--- src/rtl/execute_stage.sv ---
// MIPS32 execute stage: operand forwarding, ALU, destination select and an
// iterative multiply/divide unit that owns HI/LO and stalls E while working.
module execute_stage #(
  parameter int unsigned MD_CYCLES = 32
) (
  input  logic        clk,
  input  logic        reset,
  input  logic [3:0]  aluControlE,
  input  logic        aluSrcE,
  input  logic        regDstE,
  input  logic [31:0] rd1E,
  input  logic [31:0] rd2E,
  input  logic [4:0]  rtE,
  input  logic [4:0]  rdE,
  input  logic [31:0] signImmE,
  input  logic [1:0]  forwardAE,
  input  logic [1:0]  forwardBE,
  input  logic [31:0] aluOutM,
  input  logic [31:0] resultW,
  output logic [31:0] aluOutE,
  output logic [31:0] writeDataE,
  output logic [4:0]  writeRegE,
  output logic        stallE
);

  localparam int unsigned CNT_W = $clog2(MD_CYCLES);

  localparam logic [3:0] OP_AND  = 4'b0000;
  localparam logic [3:0] OP_OR   = 4'b0001;
  localparam logic [3:0] OP_ADD  = 4'b0010;
  localparam logic [3:0] OP_XOR  = 4'b0011;
  localparam logic [3:0] OP_NOR  = 4'b0100;
  localparam logic [3:0] OP_SUB  = 4'b0110;
  localparam logic [3:0] OP_SLT  = 4'b0111;
  localparam logic [3:0] OP_SLTU = 4'b1110;
  localparam logic [3:0] OP_MFHI = 4'b1100;
  localparam logic [3:0] OP_MFLO = 4'b1101;

  typedef enum logic [1:0] {IDLE, BUSY, DONE} md_state_e;

  md_state_e        state_q, state_d;
  logic [CNT_W-1:0] count_q, count_d;
  logic [63:0]      acc_q, acc_d;        // mul: {partial, multiplier}; div: {remainder, quotient}
  logic [31:0]      opnd_q, opnd_d;      // multiplicand or divisor magnitude
  logic [31:0]      dividend_q, dividend_d;
  logic             is_div_q, is_div_d;
  logic             neg_lo_q, neg_lo_d;
  logic             neg_hi_q, neg_hi_d;
  logic             div0_q, div0_d;
  logic [31:0]      hi_q, hi_d;
  logic [31:0]      lo_q, lo_d;

  logic [31:0] src_a, fwd_b, src_b;
  logic        is_md, is_mfx;

  // Forwarding muxes; select 11 falls back to the register file.
  always_comb begin
    case (forwardAE)
      2'b10:   src_a = aluOutM;
      2'b01:   src_a = resultW;
      default: src_a = rd1E;
    endcase
    case (forwardBE)
      2'b10:   fwd_b = aluOutM;
      2'b01:   fwd_b = resultW;
      default: fwd_b = rd2E;
    endcase
  end

  assign src_b      = aluSrcE ? signImmE : fwd_b;
  assign writeDataE = fwd_b;
  assign writeRegE  = regDstE ? rdE : rtE;
  assign is_md      = (aluControlE[3:2] == 2'b10);
  assign is_mfx     = (aluControlE[3:1] == 3'b110);

  always_comb begin
    aluOutE = '0;
    case (aluControlE)
      OP_AND:  aluOutE = src_a & src_b;
      OP_OR:   aluOutE = src_a | src_b;
      OP_ADD:  aluOutE = src_a + src_b;
      OP_XOR:  aluOutE = src_a ^ src_b;
      OP_NOR:  aluOutE = ~(src_a | src_b);
      OP_SUB:  aluOutE = src_a - src_b;
      OP_SLT:  aluOutE = 32'(($signed(src_a) < $signed(src_b)) ? 1 : 0);
      OP_SLTU: aluOutE = 32'((src_a < src_b) ? 1 : 0);
      OP_MFHI: aluOutE = hi_q;
      OP_MFLO: aluOutE = lo_q;
      default: aluOutE = '0;
    endcase
  end

  assign stallE = ((state_q == IDLE) && is_md) || (state_q == BUSY) ||
                  (is_mfx && (state_q != IDLE) && (state_q != DONE));

  // Operand sign handling at capture: the iteration always runs on magnitudes.
  logic        a_neg, b_neg;
  logic [31:0] a_mag, b_mag;

  assign a_neg = ~aluControlE[0] & src_a[31];
  assign b_neg = ~aluControlE[0] & fwd_b[31];
  assign a_mag = a_neg ? -src_a : src_a;
  assign b_mag = b_neg ? -fwd_b : fwd_b;

  // One shift-add or restoring-subtract iteration.
  logic [32:0] mul_sum;
  logic [63:0] mul_next;
  logic [32:0] div_shift;
  logic [31:0] div_diff;
  logic        div_ge;
  logic [63:0] div_next;
  logic [63:0] step;

  always_comb begin
    mul_sum   = {1'b0, acc_q[63:32]} + (acc_q[0] ? {1'b0, opnd_q} : 33'd0);
    mul_next  = {mul_sum, acc_q[31:1]};
    div_shift = {acc_q[63:32], acc_q[31]};
    div_ge    = (div_shift >= {1'b0, opnd_q});
    div_diff  = div_shift[31:0] - opnd_q;
    div_next  = div_ge ? {div_diff, acc_q[30:0], 1'b1}
                       : {div_shift[31:0], acc_q[30:0], 1'b0};
    step      = is_div_q ? div_next : mul_next;
  end

  // Sign correction and divide-by-zero override of the final iteration.
  logic [63:0] prod_fix;
  logic [31:0] fin_hi, fin_lo;

  always_comb begin
    prod_fix = neg_lo_q ? -step : step;
    fin_hi   = prod_fix[63:32];
    fin_lo   = prod_fix[31:0];
    if (is_div_q) begin
      fin_lo = neg_lo_q ? -step[31:0]  : step[31:0];
      fin_hi = neg_hi_q ? -step[63:32] : step[63:32];
      if (div0_q) begin
        fin_hi = dividend_q;
        fin_lo = '1;
      end
    end
  end

  always_comb begin
    state_d    = state_q;
    count_d    = count_q;
    acc_d      = acc_q;
    opnd_d     = opnd_q;
    dividend_d = dividend_q;
    is_div_d   = is_div_q;
    neg_lo_d   = neg_lo_q;
    neg_hi_d   = neg_hi_q;
    div0_d     = div0_q;
    hi_d       = hi_q;
    lo_d       = lo_q;
    case (state_q)
      IDLE: begin
        if (is_md) begin
          state_d    = BUSY;
          count_d    = CNT_W'(MD_CYCLES - 1);
          acc_d      = {32'd0, a_mag};
          opnd_d     = b_mag;
          dividend_d = src_a;
          is_div_d   = aluControlE[1];
          neg_lo_d   = a_neg ^ b_neg;
          neg_hi_d   = a_neg;
          div0_d     = (fwd_b == 32'd0);
        end
      end
      BUSY: begin
        acc_d = step;
        if (count_q == '0) begin
          hi_d    = fin_hi;
          lo_d    = fin_lo;
          state_d = DONE;
        end else begin
          count_d = count_q - CNT_W'(1);
        end
      end
      DONE:    state_d = IDLE;
      default: state_d = IDLE;
    endcase
  end

  always_ff @(posedge clk or posedge reset) begin
    if (reset) begin
      state_q    <= IDLE;
      count_q    <= '0;
      acc_q      <= '0;
      opnd_q     <= '0;
      dividend_q <= '0;
      is_div_q   <= 1'b0;
      neg_lo_q   <= 1'b0;
      neg_hi_q   <= 1'b0;
      div0_q     <= 1'b0;
      hi_q       <= '0;
      lo_q       <= '0;
    end else begin
      state_q    <= state_d;
      count_q    <= count_d;
      acc_q      <= acc_d;
      opnd_q     <= opnd_d;
      dividend_q <= dividend_d;
      is_div_q   <= is_div_d;
      neg_lo_q   <= neg_lo_d;
      neg_hi_q   <= neg_hi_d;
      div0_q     <= div0_d;
      hi_q       <= hi_d;
      lo_q       <= lo_d;
    end
  end

endmodule
--- config.mk ---
export PLATFORM = asap7
export DESIGN_NAME = execute_stage
export DESIGN_NICKNAME = d
export VERILOG_FILES = /design/src/rtl/execute_stage.sv
export SDC_FILE = /design/constraint.sdc
export NUM_CORES = 1
export LEC_CHECK = 0
export ABC_CLOCK_PERIOD_IN_PS = 1538
export BUFFER_PORTS_ARGS = -buffer_cell BUFx2_ASAP7_75t_R
export CORE_ASPECT_RATIO = 0.5
export CORE_MARGIN = 1.5
export CORE_UTILIZATION = 35
export CORNER = TC
export DETAILED_ROUTE_END_ITERATION = 8
export PLACE_DENSITY = 0.55
export SYNTH_ARGS = -nofsm -noshare
export SYNTH_HDL_FRONTEND = slang
export SYNTH_SLANG_ARGS = --single-unit
--- constraint.sdc ---
# times in ps, capacitances in fF
create_clock -name clk -period 1538 [get_ports clk]
set_input_delay 153.8 -clock clk [delete_from_list [all_inputs] [get_ports clk]]
set_output_delay 153.8 -clock clk [all_outputs]
set_load 10 [all_outputs]
==> parameters.txt, run 1 <==
Parameter                              Value

Power and ir drop
  Final Total Pwr ... 2.43 mW
  Power density of the placed cells ... roughly 5100 nW/um^2
  Leakage power ... roughly 350 nW
  Peak VDD IR ... around 1700 uV

Die
  Initial Util ... 0.355
  Floorplan die area ... 1540 sq um
  Floorplan core area ... 1280 sq um
  Horizontal die dimension ... roughly 54 um
  Vertical die dimension ... 28.5 um
  Count of standard-cell rows ... 93
  Top-level port count ... 252

Final layout
  Antenna fix cells ... 0
  Share of cells above drive strength 1 ... 0.386
  Number of filler cells placed in the layout ... 6416
  Fin util ... 0.373
  Final-stage net count ... between 4000 and 5000
  Post-layout instance count excluding filler cells ... roughly 4300
  Final non-filler cell area ... 477 sq um
  Synthesis-to-finish area growth ... 4.84%

GRT
  Grt ovf ... 0
  First-pass GRT wire length ... between 20000 and 25000 um
  Via count of the first global-routing pass ... about 33000
  Aggregate global-route resource usage ... 0.113
  Pin count of the biggest net entering global routing ... 100

Routing
  Routed via count ... approximately 40000
  Amount of wire on M3 after detailed routing ... ~6900 um
  M4 Wirelength ... 2000 um
  Count of TritonRoute iterations in the first routing pass ... 5
  First-iteration detailed-routing DRC count ... 1152
  WL/cell ... 3.53 um
  Number of DRC violations after detailed routing ... 0
  DR vias/cell ... ~9
  Top layer used by detailed routing ... M5
  Wl on M2 ... 5950 um
  Post-Route WL ... 15200 um
  Post-detailed-route count of antenna-violating nets ... 0

Yosys
  FFs w/ async S/R, synth ... 1.00
  Post-Synthesis Cells ... approximately 3800
  Area of the mapped netlist ... 455 sq um
  Register area share after synthesis ... 0.169
  Cell types occupying the most area after synthesis ... DFFASRHQNx1_ASAP7_75t_R 17%, XNOR2x2_ASAP7_75t_R 9.2%, AO21x1_ASAP7_75t_R 7.6%, NAND2x1_ASAP7_75t_R 6.5%, AND2x2_ASAP7_75t_R 4.9%
  Largest area contributor in the synthesized netlist ... DFFASRHQNx1_ASAP7_75t_R
  Syn avg cell area ... between 0.1 and 0.15 sq um
  Yosys warns ... 1
  Distinct cell type count after synthesis ... 57
  Top-area cell type share of the netlist area ... 0.169
  Total of flip-flops plus latches after synthesis ... 203
  Flip-flop cell with the highest count after synthesis ... DFFASRHQNx1_ASAP7_75t_R

Timing
  Final Max Tran Viols ... 0
  Final cycle utilization of the critical path ... 0.723
  Max Clk Rate ... 0.900 GHz
  Final TNS setup ... 0 ps
  Post-Route Hold Slack ... 57.3 ps
  Final Hold Vio Count ... 0
  Worst slew margin ... 0.0187
  Number of setup violations in the final report ... 0
  Time the final worst path needs with I/O delays and setup ... approximately 1100 ps
  Worst path setup slack after routing ... 427 ps
  Clock skew after layout ... 8.17 ps
  RSZ-0062 raised after global routing ... false
  Tightest Pin Transition ... 314 ps

Place
  Worst slack, placed ... 438 ps
  Port bufs ... 251
  Placed cell count ... 4287
  DP Wirelength ... approximately 12000 um
  Cell area after placement ... 469 sq um
  Routability-driven placement congestion ratio ... 0.627

Clock tree
  Clock-pin slew on the worst setup and hold paths ... 16 ps
  Maximum buffer depth of the clock tree ... 3
  Clk sink count ... 203
  Later-pin clock latency in the skew report ... approximately 75 ps
  Clock tree from TritonCTS ... built
  CTS HTree Levels ... 1
  Setup fix buffers added after clock tree synthesis ... 0
  Post-cts gate resize count ... 0
  Number of buffers added by the clock tree synthesis step ... 15
  Root Buffer Master ... BUFx16f_ASAP7_75t_R
  Cts-stage hold buffer count ... 0

Worst setup path
  Worst endpoint required time ... 1384 ps
  Cell-by-cell listing of the critical path ... BUFx2 > INVx1 > OA211x2 > OA31x2 > INVx1 > FAx1 > MAJx2 > AOI21x1 > OA211x2 > OAI21x1 > AO22x1 > AO21x1 > AO221x1 > AO21x1 > AO21x1 > OA221x2 > OAI21x1 > BUFx2
  Maximum fanout encountered on the critical timing path ... 34
  Standard cell with the maximum stage delay on the critical path ... INVx1_ASAP7_75t_R
  Delay-heaviest family, CP ... compound AO/OA/AOI/OAI gates
  Most frequent CP cell ... AO21x1_ASAP7_75t_R
  Crit. End Element ... output port
  Largest stage delay on the critical path ... 119 ps
  WP buf/inv ... 4
  Critical setup path kind ... in2out
  Critical Path AT ... 957 ps
  CP Launch Type ... input pin

Run status
  Status ... complete, no violations

Hold path
  Worst Hold Class ... reg2reg

Run
  Max capacitance violation total ... 0
synthesized netlist by cell type, drive strengths merged, types with 10 or more instances:
cell / n
AOI211: 17
BUF: 304
INV: 268
AND3: 135
XOR2: 64
OA222: 33
AO22: 29
NAND3: 19
AND4: 77
OR3: 127
OAI21: 127
OA22: 12
OA31: 49
OA21: 145
AO31: 19
NAND2: 336
AOI21: 56
AND5: 23
AO211: 13
OAI22: 45
NOR2: 207
NOR3: 10
AO32: 55
OR2: 123
OR4: 41
AOI22: 42
XNOR2: 268
AO221: 53
AO21: 394
DFFASRHQN: 203
MAJ: 73
AND2: 254
OA211: 171
cell usage in the layout, fill, tap and decap left out, types with 20 or more instances in the layout:
master,instances
AND2x2_ASAP7_75t_R,253
AND3x1_ASAP7_75t_R,134
AND4x1_ASAP7_75t_R,73
AND5x1_ASAP7_75t_R,20
AO21x1_ASAP7_75t_R,394
AO221x1_ASAP7_75t_R,53
AO22x1_ASAP7_75t_R,28
AO32x1_ASAP7_75t_R,55
AOI21x1_ASAP7_75t_R,56
AOI22x1_ASAP7_75t_R,42
BUFx2_ASAP7_75t_R,248
BUFx3_ASAP7_75t_R,31
DFFASRHQNx1_ASAP7_75t_R,203
INVx1_ASAP7_75t_R,260
MAJx2_ASAP7_75t_R,73
NAND2x1_ASAP7_75t_R,336
NOR2x1_ASAP7_75t_R,205
OA211x2_ASAP7_75t_R,171
OA21x2_ASAP7_75t_R,145
OA222x2_ASAP7_75t_R,33
OA31x2_ASAP7_75t_R,49
OAI21x1_ASAP7_75t_R,127
OAI22x1_ASAP7_75t_R,45
OR2x2_ASAP7_75t_R,122
OR3x1_ASAP7_75t_R,127
OR4x1_ASAP7_75t_R,40
TIEHIx1_ASAP7_75t_R,203
XNOR2x2_ASAP7_75t_R,260
XOR2x2_ASAP7_75t_R,63
final timing paths:
check	start	to	slack, ps	depth (start not counted)
max in group asynchronous	reset	lo_q[25]$_DFFE_PP0P_	1160	4
worst max-delay path	forwardBE[1]	aluOutE[28]	427	18
min in group asynchronous	reset	opnd_q[14]$_DFFE_PP0P_	102	2
worst min register to register	lo_q[24]$_DFFE_PP0P_	lo_q[24]$_DFFE_PP0P_	57	1
worst min-delay path	lo_q[24]$_DFFE_PP0P_	lo_q[24]$_DFFE_PP0P_	57	1
worst max register to register	acc_q[42]$_DFFE_PP0P_	hi_q[26]$_DFFE_PP0P_	671	14
power by group:
group | switching, mW | internal [mW]
Combinational | 0.966 | 0.883
Sequential | 0.144 | 0.270
Clock | 0.0661 | 0.0986
Total | 1.18 | 1.25
cells by family (layout without fill, tap and decap cells):
kind of cell / count (synthesis) / count (layout) / synth area share
DFF: 203 / 203 / 0.169
xor gates and xnor gates: 332 / 332 / 0.117
buffers and inverters: 572 / 577 / 0.0797
and+or+nand+nor: 1360 / 1360 / 0.274
other: 1 / 203 / 0.0000961
adders and majority gates: 77 / 77 / 0.0228
AOI/OAI and AO/OA: 1279 / 1279 / 0.337
state kept, by name, summed over array words and instances, names as in the netlist:
register    cells
acc_q          64
dividend_q     32
hi_q           32
lo_q           32
opnd_q         32
count_q         5
state_q         2
div0_q          1
is_div_q        1
neg_hi_q        1
neg_lo_q        1
per-layer routing:
metal,vias to the layer above,track usage
M1,13800,-
M2,22500,0.275
M3,2893,0.218
M4,319,0.0428
M5,0,0.0152
M6,0,0
M7,-,0
area by class of cell:
cell class,count,area [sq um],area share
clock buffer,17,6.56,0.0138
multi-input combinational,3048,342,0.716
sequential,203,77.0,0.161
clock inverter,7,0.831,0.00174
tap,281,8.19,0.0172
tie,203,8.88,0.0186
inverter,268,11.9,0.0249
timing repair buffer,285,22.0,0.0460
(Power assumes the default switching activity.)
==> run 2: changes to the inputs <==
Settings changed: ABC_CLOCK_PERIOD_IN_PS 1538 to 975, PLACE_DENSITY 0.55 to 0.57.
Clock period 1538 ps to 975 ps, I/O delays scaled along.
==> parameters.txt, run 2 (synthesis gave the netlist of run 1 again) <==
Parameter                              Value

Run status
  Status ... complete, no violations

Clock tree
  Number of buffers added by the clock tree synthesis step ... 15 (unchanged)
  Maximum buffer depth of the clock tree ... 3 (unchanged)
  CTS HTree Levels ... 1 (unchanged)
  Cts-stage hold buffer count ... 0 (unchanged)
  Setup fix buffers added after clock tree synthesis ... 0 (unchanged)
  Later-pin clock latency in the skew report ... 75 ps (about the same)
  Root Buffer Master ... BUFx16f_ASAP7_75t_R
  Clk sink count ... 203 (unchanged)
  Clock-pin slew on the worst setup and hold paths ... 15 ps (about the same)
  Clock tree from TritonCTS ... built
  Post-cts gate resize count ... 0 (unchanged)

Place
  Worst slack, placed ... 130 ps (-308 ps)
  Routability-driven placement congestion ratio ... 0.625 (-0.35%)
  Cell area after placement ... 471 sq um (+0.29%)
  Port bufs ... 251 (unchanged)
  DP Wirelength ... 11700 um (+0.85%)

Final layout
  Max FFs per register ... 64 (unchanged)
  Synthesis-to-finish area growth ... 5.00%
  Final non-filler cell area ... 478 sq um (+0.15%)
  Antenna fix cells ... 0 (unchanged)
  Number of filler cells placed in the layout ... 6278 (-2.2%)
  Final-stage net count ... 4220 (+0.24%)
  Share of cells above drive strength 1 ... 0.387 (+0.00152)
  Fin util ... 0.373 (+0.000558)
  Most frequent standard cell in the layout excluding fill and tap cells ... AO21x1_ASAP7_75t_R
  Commonest non-fill, non-tap cells in the layout ... 394 x AO21x1_ASAP7_75t_R, 336 x NAND2x1_ASAP7_75t_R, 260 x INVx1_ASAP7_75t_R, 260 x XNOR2x2_ASAP7_75t_R, 253 x AND2x2_ASAP7_75t_R
  Register name with the most flops ... acc_q

Hold path
  Worst Hold Class ... in2async

Die
  Vertical die dimension ... 28.5 um (unchanged)
  Initial Util ... 0.355 (unchanged)
  Floorplan core area ... 1280 sq um (unchanged)
  Floorplan die area ... 1540 sq um (unchanged)
  Horizontal die dimension ... 54.0 um (unchanged)
  Count of standard-cell rows ... 93 (unchanged)
  Top-level port count ... 252 (unchanged)

Power and ir drop
  Peak VDD IR ... 2720 uV (+62%)
  Leakage power ... 348 nW (+0.17%)
  Power density of the placed cells ... 8040 nW/um^2 (+58%)

Timing
  Tightest Pin Transition ... 262 ps (-51.6 ps)
  Final cycle utilization of the critical path ... 0.882
  Worst slew margin ... 0.180 (+0.161)
  Final Hold Vio Count ... 0 (unchanged)
  Final Max Tran Viols ... 0 (unchanged)
  Clock skew after layout ... 7.70 ps (-0.464 ps)
  Post-Route Hold Slack ... 48.4 ps (-8.84 ps)
  Time the final worst path needs with I/O delays and setup ... roughly 860 ps
  RSZ-0062 raised after global routing ... false
  Final TNS setup ... 0 ps (unchanged)
  Number of setup violations in the final report ... 0 (unchanged)
  Max Clk Rate ... between 1 and 1.5 GHz
  Worst path setup slack after routing ... 116 ps (-311 ps)

Worst setup path
  Standard cell with the maximum stage delay on the critical path ... BUFx3_ASAP7_75t_R
  Worst endpoint required time ... 878 ps (-507 ps)
  Cell-by-cell listing of the critical path ... BUFx3 > NAND2x1 > OA211x2 > OA31x2 > INVx1 > FAx1 > MAJx2 > AOI21x1 > OA211x2 > OAI21x1 > AO22x1 > AO21x1 > AO221x1 > AO21x1 > AO21x1 > OA221x2 > OAI21x1 > BUFx2
  Largest stage delay on the critical path ... 67 ps (-52 ps)
  Maximum fanout encountered on the critical timing path ... 56 (+65%)
  WP buf/inv ... 3 (-1)
  Critical setup path kind ... in2out
  Most frequent CP cell ... AO21x1_ASAP7_75t_R
  Delay-heaviest family, CP ... compound AO/OA/AOI/OAI gates
  CP Launch Type ... input pin
  Critical Path AT ... 762 ps (-195 ps)
  Crit. End Element ... output port

Routing
  DR vias/cell ... 9.24 (+0.69%)
  Count of TritonRoute iterations in the first routing pass ... 4 (-1)
  Number of DRC violations after detailed routing ... 0 (unchanged)
  Post-Route WL ... 15300 um (+0.64%)
  M4 Wirelength ... 2050 um (+2.7%)
  Post-detailed-route count of antenna-violating nets ... 0 (unchanged)
  WL/cell ... 3.54 um (+0.41%)
  Amount of wire on M3 after detailed routing ... 7010 um (+1.8%)
  First-iteration detailed-routing DRC count ... 976 (-15%)
  Routed via count ... 39900 (+0.92%)
  Wl on M2 ... 5820 um (-2.2%)

GRT
  Via count of the first global-routing pass ... 33400 (+0.15%)
  Aggregate global-route resource usage ... 0.113 (+0.000273)
  Grt ovf ... 0 (unchanged)
  First-pass GRT wire length ... 21500 um (-0.32%)
  Pin count of the biggest net entering global routing ... 94 (-6.0%)

Run
  Max capacitance violation total ... 0 (unchanged)
[run 2: area by class of cell]
class	count	area, sq um	area share
Multi-Input combinational cell	3048	342	0.715
Sequential cell	203	77.0	0.161
Timing Repair Buffer	295	22.9	0.0479
Inverter	268	11.9	0.0249
Tie cell	203	8.88	0.0186
Tap cell	281	8.19	0.0172
Clock buffer	20	6.78	0.0142
Clock inverter	4	0.394	0.000824
[run 2: through the flow]
stage	power, mW	std cells
2_1_floorplan	3.21	4026
3_3_place_gp	3.52	4298
3_5_place_dp	3.53	4298
4_1_cts	3.80	4322
5_1_grt	3.94	4322
6_report	3.84	4322
[run 2: path summary, 6_finish.rpt]
path                                             from                     end  slack (ps)  depth (start not counted)
worst max-delay path                     forwardBE[0]             aluOutE[28]         116                         18
worst min-delay path                            reset  opnd_q[13]$_DFFE_PP0P_          48                          2
worst max register to register  acc_q[42]$_DFFE_PP0P_    hi_q[26]$_DFFE_PP0P_         153                         14
worst min register to register    lo_q[9]$_DFFE_PP0P_     lo_q[9]$_DFFE_PP0P_          58                          1
max in group asynchronous                       reset   acc_q[24]$_DFFE_PP0P_         744                          3
min in group clk                  lo_q[9]$_DFFE_PP0P_     lo_q[9]$_DFFE_PP0P_          58                          1
[run 2: worst reg2reg max path: stages, from the launching register on]
cell                     delay, ps
DFFASRHQNx1_ASAP7_75t_R        117
INVx1_ASAP7_75t_R               65
AO22x1_ASAP7_75t_R              39
AO32x1_ASAP7_75t_R              33
AOI211x1_ASAP7_75t_R            55
NOR2x2_ASAP7_75t_R              50
NOR2x2_ASAP7_75t_R              64
AO21x1_ASAP7_75t_R              63
AND4x1_ASAP7_75t_R              77
AND4x1_ASAP7_75t_R              81
AND3x1_ASAP7_75t_R              53
AO31x2_ASAP7_75t_R              28
XNOR2x2_ASAP7_75t_R             36
OA21x2_ASAP7_75t_R              25
AOI22x1_ASAP7_75t_R             15
[run 2: report_power, final]
part	internal (mW)	switching [mW]	total, mW
logic	1.40	1.54	2.94
registers	0.427	0.219	0.646
clock network	0.157	0.103	0.260
total	1.98	1.86	3.84
[run 2: per-layer routing]
layer,share of wire,global-route usage,up-vias
M1,-,-,13800
M2,0.38,0.271,22500
M3,0.46,0.221,3203
M4,0.13,0.0420,349
M5,0.025,0.0156,6
M6,0.0024,0.00261,0
M7,0,0,-
==> run 3: changes to the inputs <==
Settings changed: BUFFER_PORTS_ARGS -buffer_cell BUFx2_ASAP7_75t_R to -buffer_cell BUFx4_ASAP7_75t_R.
==> parameters.txt, run 3 (synthesis gave the netlist of run 1 again) <==
Parameter                              Value

Clock tree
  Number of buffers added by the clock tree synthesis step ... 15 (unchanged)
  Post-cts gate resize count ... 0 (unchanged)
  Clock tree from TritonCTS ... built
  Maximum buffer depth of the clock tree ... 3 (unchanged)
  Root Buffer Master ... BUFx16f_ASAP7_75t_R
  Clk sink count ... 203 (unchanged)
  Setup fix buffers added after clock tree synthesis ... 0 (unchanged)
  Clock-pin slew on the worst setup and hold paths ... 15 ps (about the same)
  CTS HTree Levels ... 1 (unchanged)
  Later-pin clock latency in the skew report ... 74 ps (about the same)
  Cts-stage hold buffer count ... 0 (unchanged)

Worst setup path
  Critical setup path kind ... in2out
  Critical Path AT ... 786 ps (+24 ps)
  Crit. End Element ... output port
  Maximum fanout encountered on the critical timing path ... 34 (-39%)
  CP Launch Type ... input pin
  Worst endpoint required time ... 878 ps (about the same)

Place
  Cell area after placement ... 478 sq um (+1.5%)
  Placed cell count ... 4300 (+0.047%)
  Port bufs ... 251 (unchanged)
  Worst slack, placed ... 102 ps (-27.6 ps)
  DP Wirelength ... 11700 um (-0.65%)
  Routability-driven placement congestion ratio ... 0.632 (+1.0%)

Final layout
  Register name with the most flops ... acc_q
  Antenna fix cells ... 0 (unchanged)
  Final-stage net count ... 4222 (+0.047%)
  Commonest non-fill, non-tap cells in the layout ... 394 x AO21x1_ASAP7_75t_R, 336 x NAND2x1_ASAP7_75t_R, 260 x INVx1_ASAP7_75t_R, 260 x XNOR2x2_ASAP7_75t_R, 253 x AND2x2_ASAP7_75t_R
  Fin util ... 0.379 (+0.00595)
  Max FFs per register ... 64 (unchanged)
  Most frequent standard cell in the layout excluding fill and tap cells ... AO21x1_ASAP7_75t_R
  Final non-filler cell area ... 485 sq um (+1.6%)
  Share of cells above drive strength 1 ... 0.388 (about the same)
  Synthesis-to-finish area growth ... 6.67%
  Post-layout instance count excluding filler cells ... 4324 (+0.046%)

Timing
  Worst slew margin ... 0.122 (-0.0580)
  RSZ-0062 raised after global routing ... false
  Tightest Pin Transition ... 281 ps (+18.6 ps)
  Clock skew after layout ... 6.72 ps (-0.976 ps)
  Time the final worst path needs with I/O delays and setup ... 884 ps (+24.4 ps)
  Final TNS setup ... 0 ps (unchanged)
  Max Clk Rate ... 1.13 GHz (-2.8%)
  Final Hold Vio Count ... 0 (unchanged)
  Post-Route Hold Slack ... 57.5 ps (+9.11 ps)
  Final Max Tran Viols ... 0 (unchanged)
  Worst path setup slack after routing ... 91.2 ps (-24.4 ps)
  Number of setup violations in the final report ... 0 (unchanged)
  Final cycle utilization of the critical path ... 0.907 (+0.0250)

Routing
  Routed via count ... 39600 (-0.74%)
  WL/cell ... 3.52 um (-0.69%)
  Number of DRC violations after detailed routing ... 0 (unchanged)
  Count of TritonRoute iterations in the first routing pass ... 4 (unchanged)
  Post-Route WL ... 15200 um (-0.64%)
  M4 Wirelength ... 1920 um (-6.4%)
  DR vias/cell ... 9.16 (-0.78%)
  Amount of wire on M3 after detailed routing ... 7000 um (about the same)
  Post-detailed-route count of antenna-violating nets ... 0 (unchanged)
  Wl on M2 ... 5920 um (+1.7%)
  First-iteration detailed-routing DRC count ... 1138 (+17%)

Power and ir drop
  Net switching power of the design ... 1.86 mW (about the same)
  Peak VDD IR ... 2750 uV (+1.2%)
  Leakage power ... 361 nW (+3.7%)
  Cell internal power dissipation ... 2.00 mW (+0.91%)
  Portion of total power attributed to the clock network ... 0.068 (about the same)
  Final Total Pwr ... 3.86 mW (+0.50%)
  Power density of the placed cells ... 7960 nW/um^2 (-1.1%)
  Switching portion of total power ... 0.482 (-0.00210)
  Fraction of power consumed by sequential logic ... 0.166 (-0.002)
  Share of total power in combinational logic ... 0.765 (about the same)

Die
  Vertical die dimension ... 28.5 um (unchanged)
  Top-level port count ... 252 (unchanged)
  Floorplan core area ... 1280 sq um (unchanged)
  Count of standard-cell rows ... 93 (unchanged)
  Floorplan die area ... 1540 sq um (unchanged)
  Horizontal die dimension ... 54.0 um (unchanged)
  Initial Util ... 0.355 (unchanged)

GRT
  Aggregate global-route resource usage ... 0.113 (-0.000159)
  Pin count of the biggest net entering global routing ... 96 (+2.1%)
  Via count of the first global-routing pass ... 33400 (+0.14%)
  First-pass GRT wire length ... 21600 um (+0.47%)
  Grt ovf ... 0 (unchanged)

Run status
  Status ... complete, no violations

Hold path
  Worst Hold Class ... in2async

Run
  Max capacitance violation total ... 0 (unchanged)
==> run 3: cell types whose count changed in the layout (fill, tap and decap cells not counted), sizes merged <==
cell	change
CKINVDC	+1
INV	-1
BUF	+2
==> run 3: worst paths after layout <==
kind,cells past startpoint,slack [ps],end,startpoint
hold reg to reg,1,58,lo_q[20]$_DFFE_PP0P_,lo_q[20]$_DFFE_PP0P_
setup / recovery,18,91,aluOutE[28],forwardBE[1]
hold / removal,2,58,opnd_q[8]$_DFFE_PP0P_,reset
max in group asynchronous,3,733,hi_q[22]$_DFFE_PP0P_,reset
min in group clk,1,58,lo_q[20]$_DFFE_PP0P_,lo_q[20]$_DFFE_PP0P_
setup reg to reg,14,137,hi_q[22]$_DFFE_PP0P_,acc_q[42]$_DFFE_PP0P_
==> run 3: critical path, stage by stage <==
cell	delay, ps
BUFx4_ASAP7_75t_R	43
INVx1_ASAP7_75t_R	55
OA211x2_ASAP7_75t_R	64
OA31x2_ASAP7_75t_R	35
INVx1_ASAP7_75t_R	34
FAx1_ASAP7_75t_R	38
MAJx2_ASAP7_75t_R	37
AOI21x1_ASAP7_75t_R	21
OA211x2_ASAP7_75t_R	40
OAI21x1_ASAP7_75t_R	20
AO22x1_ASAP7_75t_R	44
AO21x1_ASAP7_75t_R	37
AO221x1_ASAP7_75t_R	41
AO21x1_ASAP7_75t_R	40
AO21x1_ASAP7_75t_R	39
OA221x2_ASAP7_75t_R	36
OAI21x1_ASAP7_75t_R	13
BUFx4_ASAP7_75t_R	38
==> run 3: power groups by stage <==
stage | Clock, mW | Combinational (mW) | Sequential (mW)
detailed placement | 0 | 2.90 | 0.642
finish | 0.264 | 2.95 | 0.643
CTS | 0.264 | 2.92 | 0.638
global placement | 0 | 2.89 | 0.643
global route | 0.272 | 3.05 | 0.651
floorplan | 0 | 2.69 | 0.513
==> run 3: final cells by class <==
type	instances	area (sq um)
flip-flops and latches	203	77.0
well taps	281	8.19
inverters	268	11.9
multi-input cells	3048	342
fillers	6229	795
clock inverters	4	0.627
clock buffers	20	6.88
tie cells	203	8.88
repair buffers	297	30.2
==> run 3: per-layer routing <==
metal	track usage	share of wire
M2	0.276	0.39
M3	0.221	0.46
M4	0.0387	0.13
M5	0.0143	0.024
M6	0	0
M7	0	0
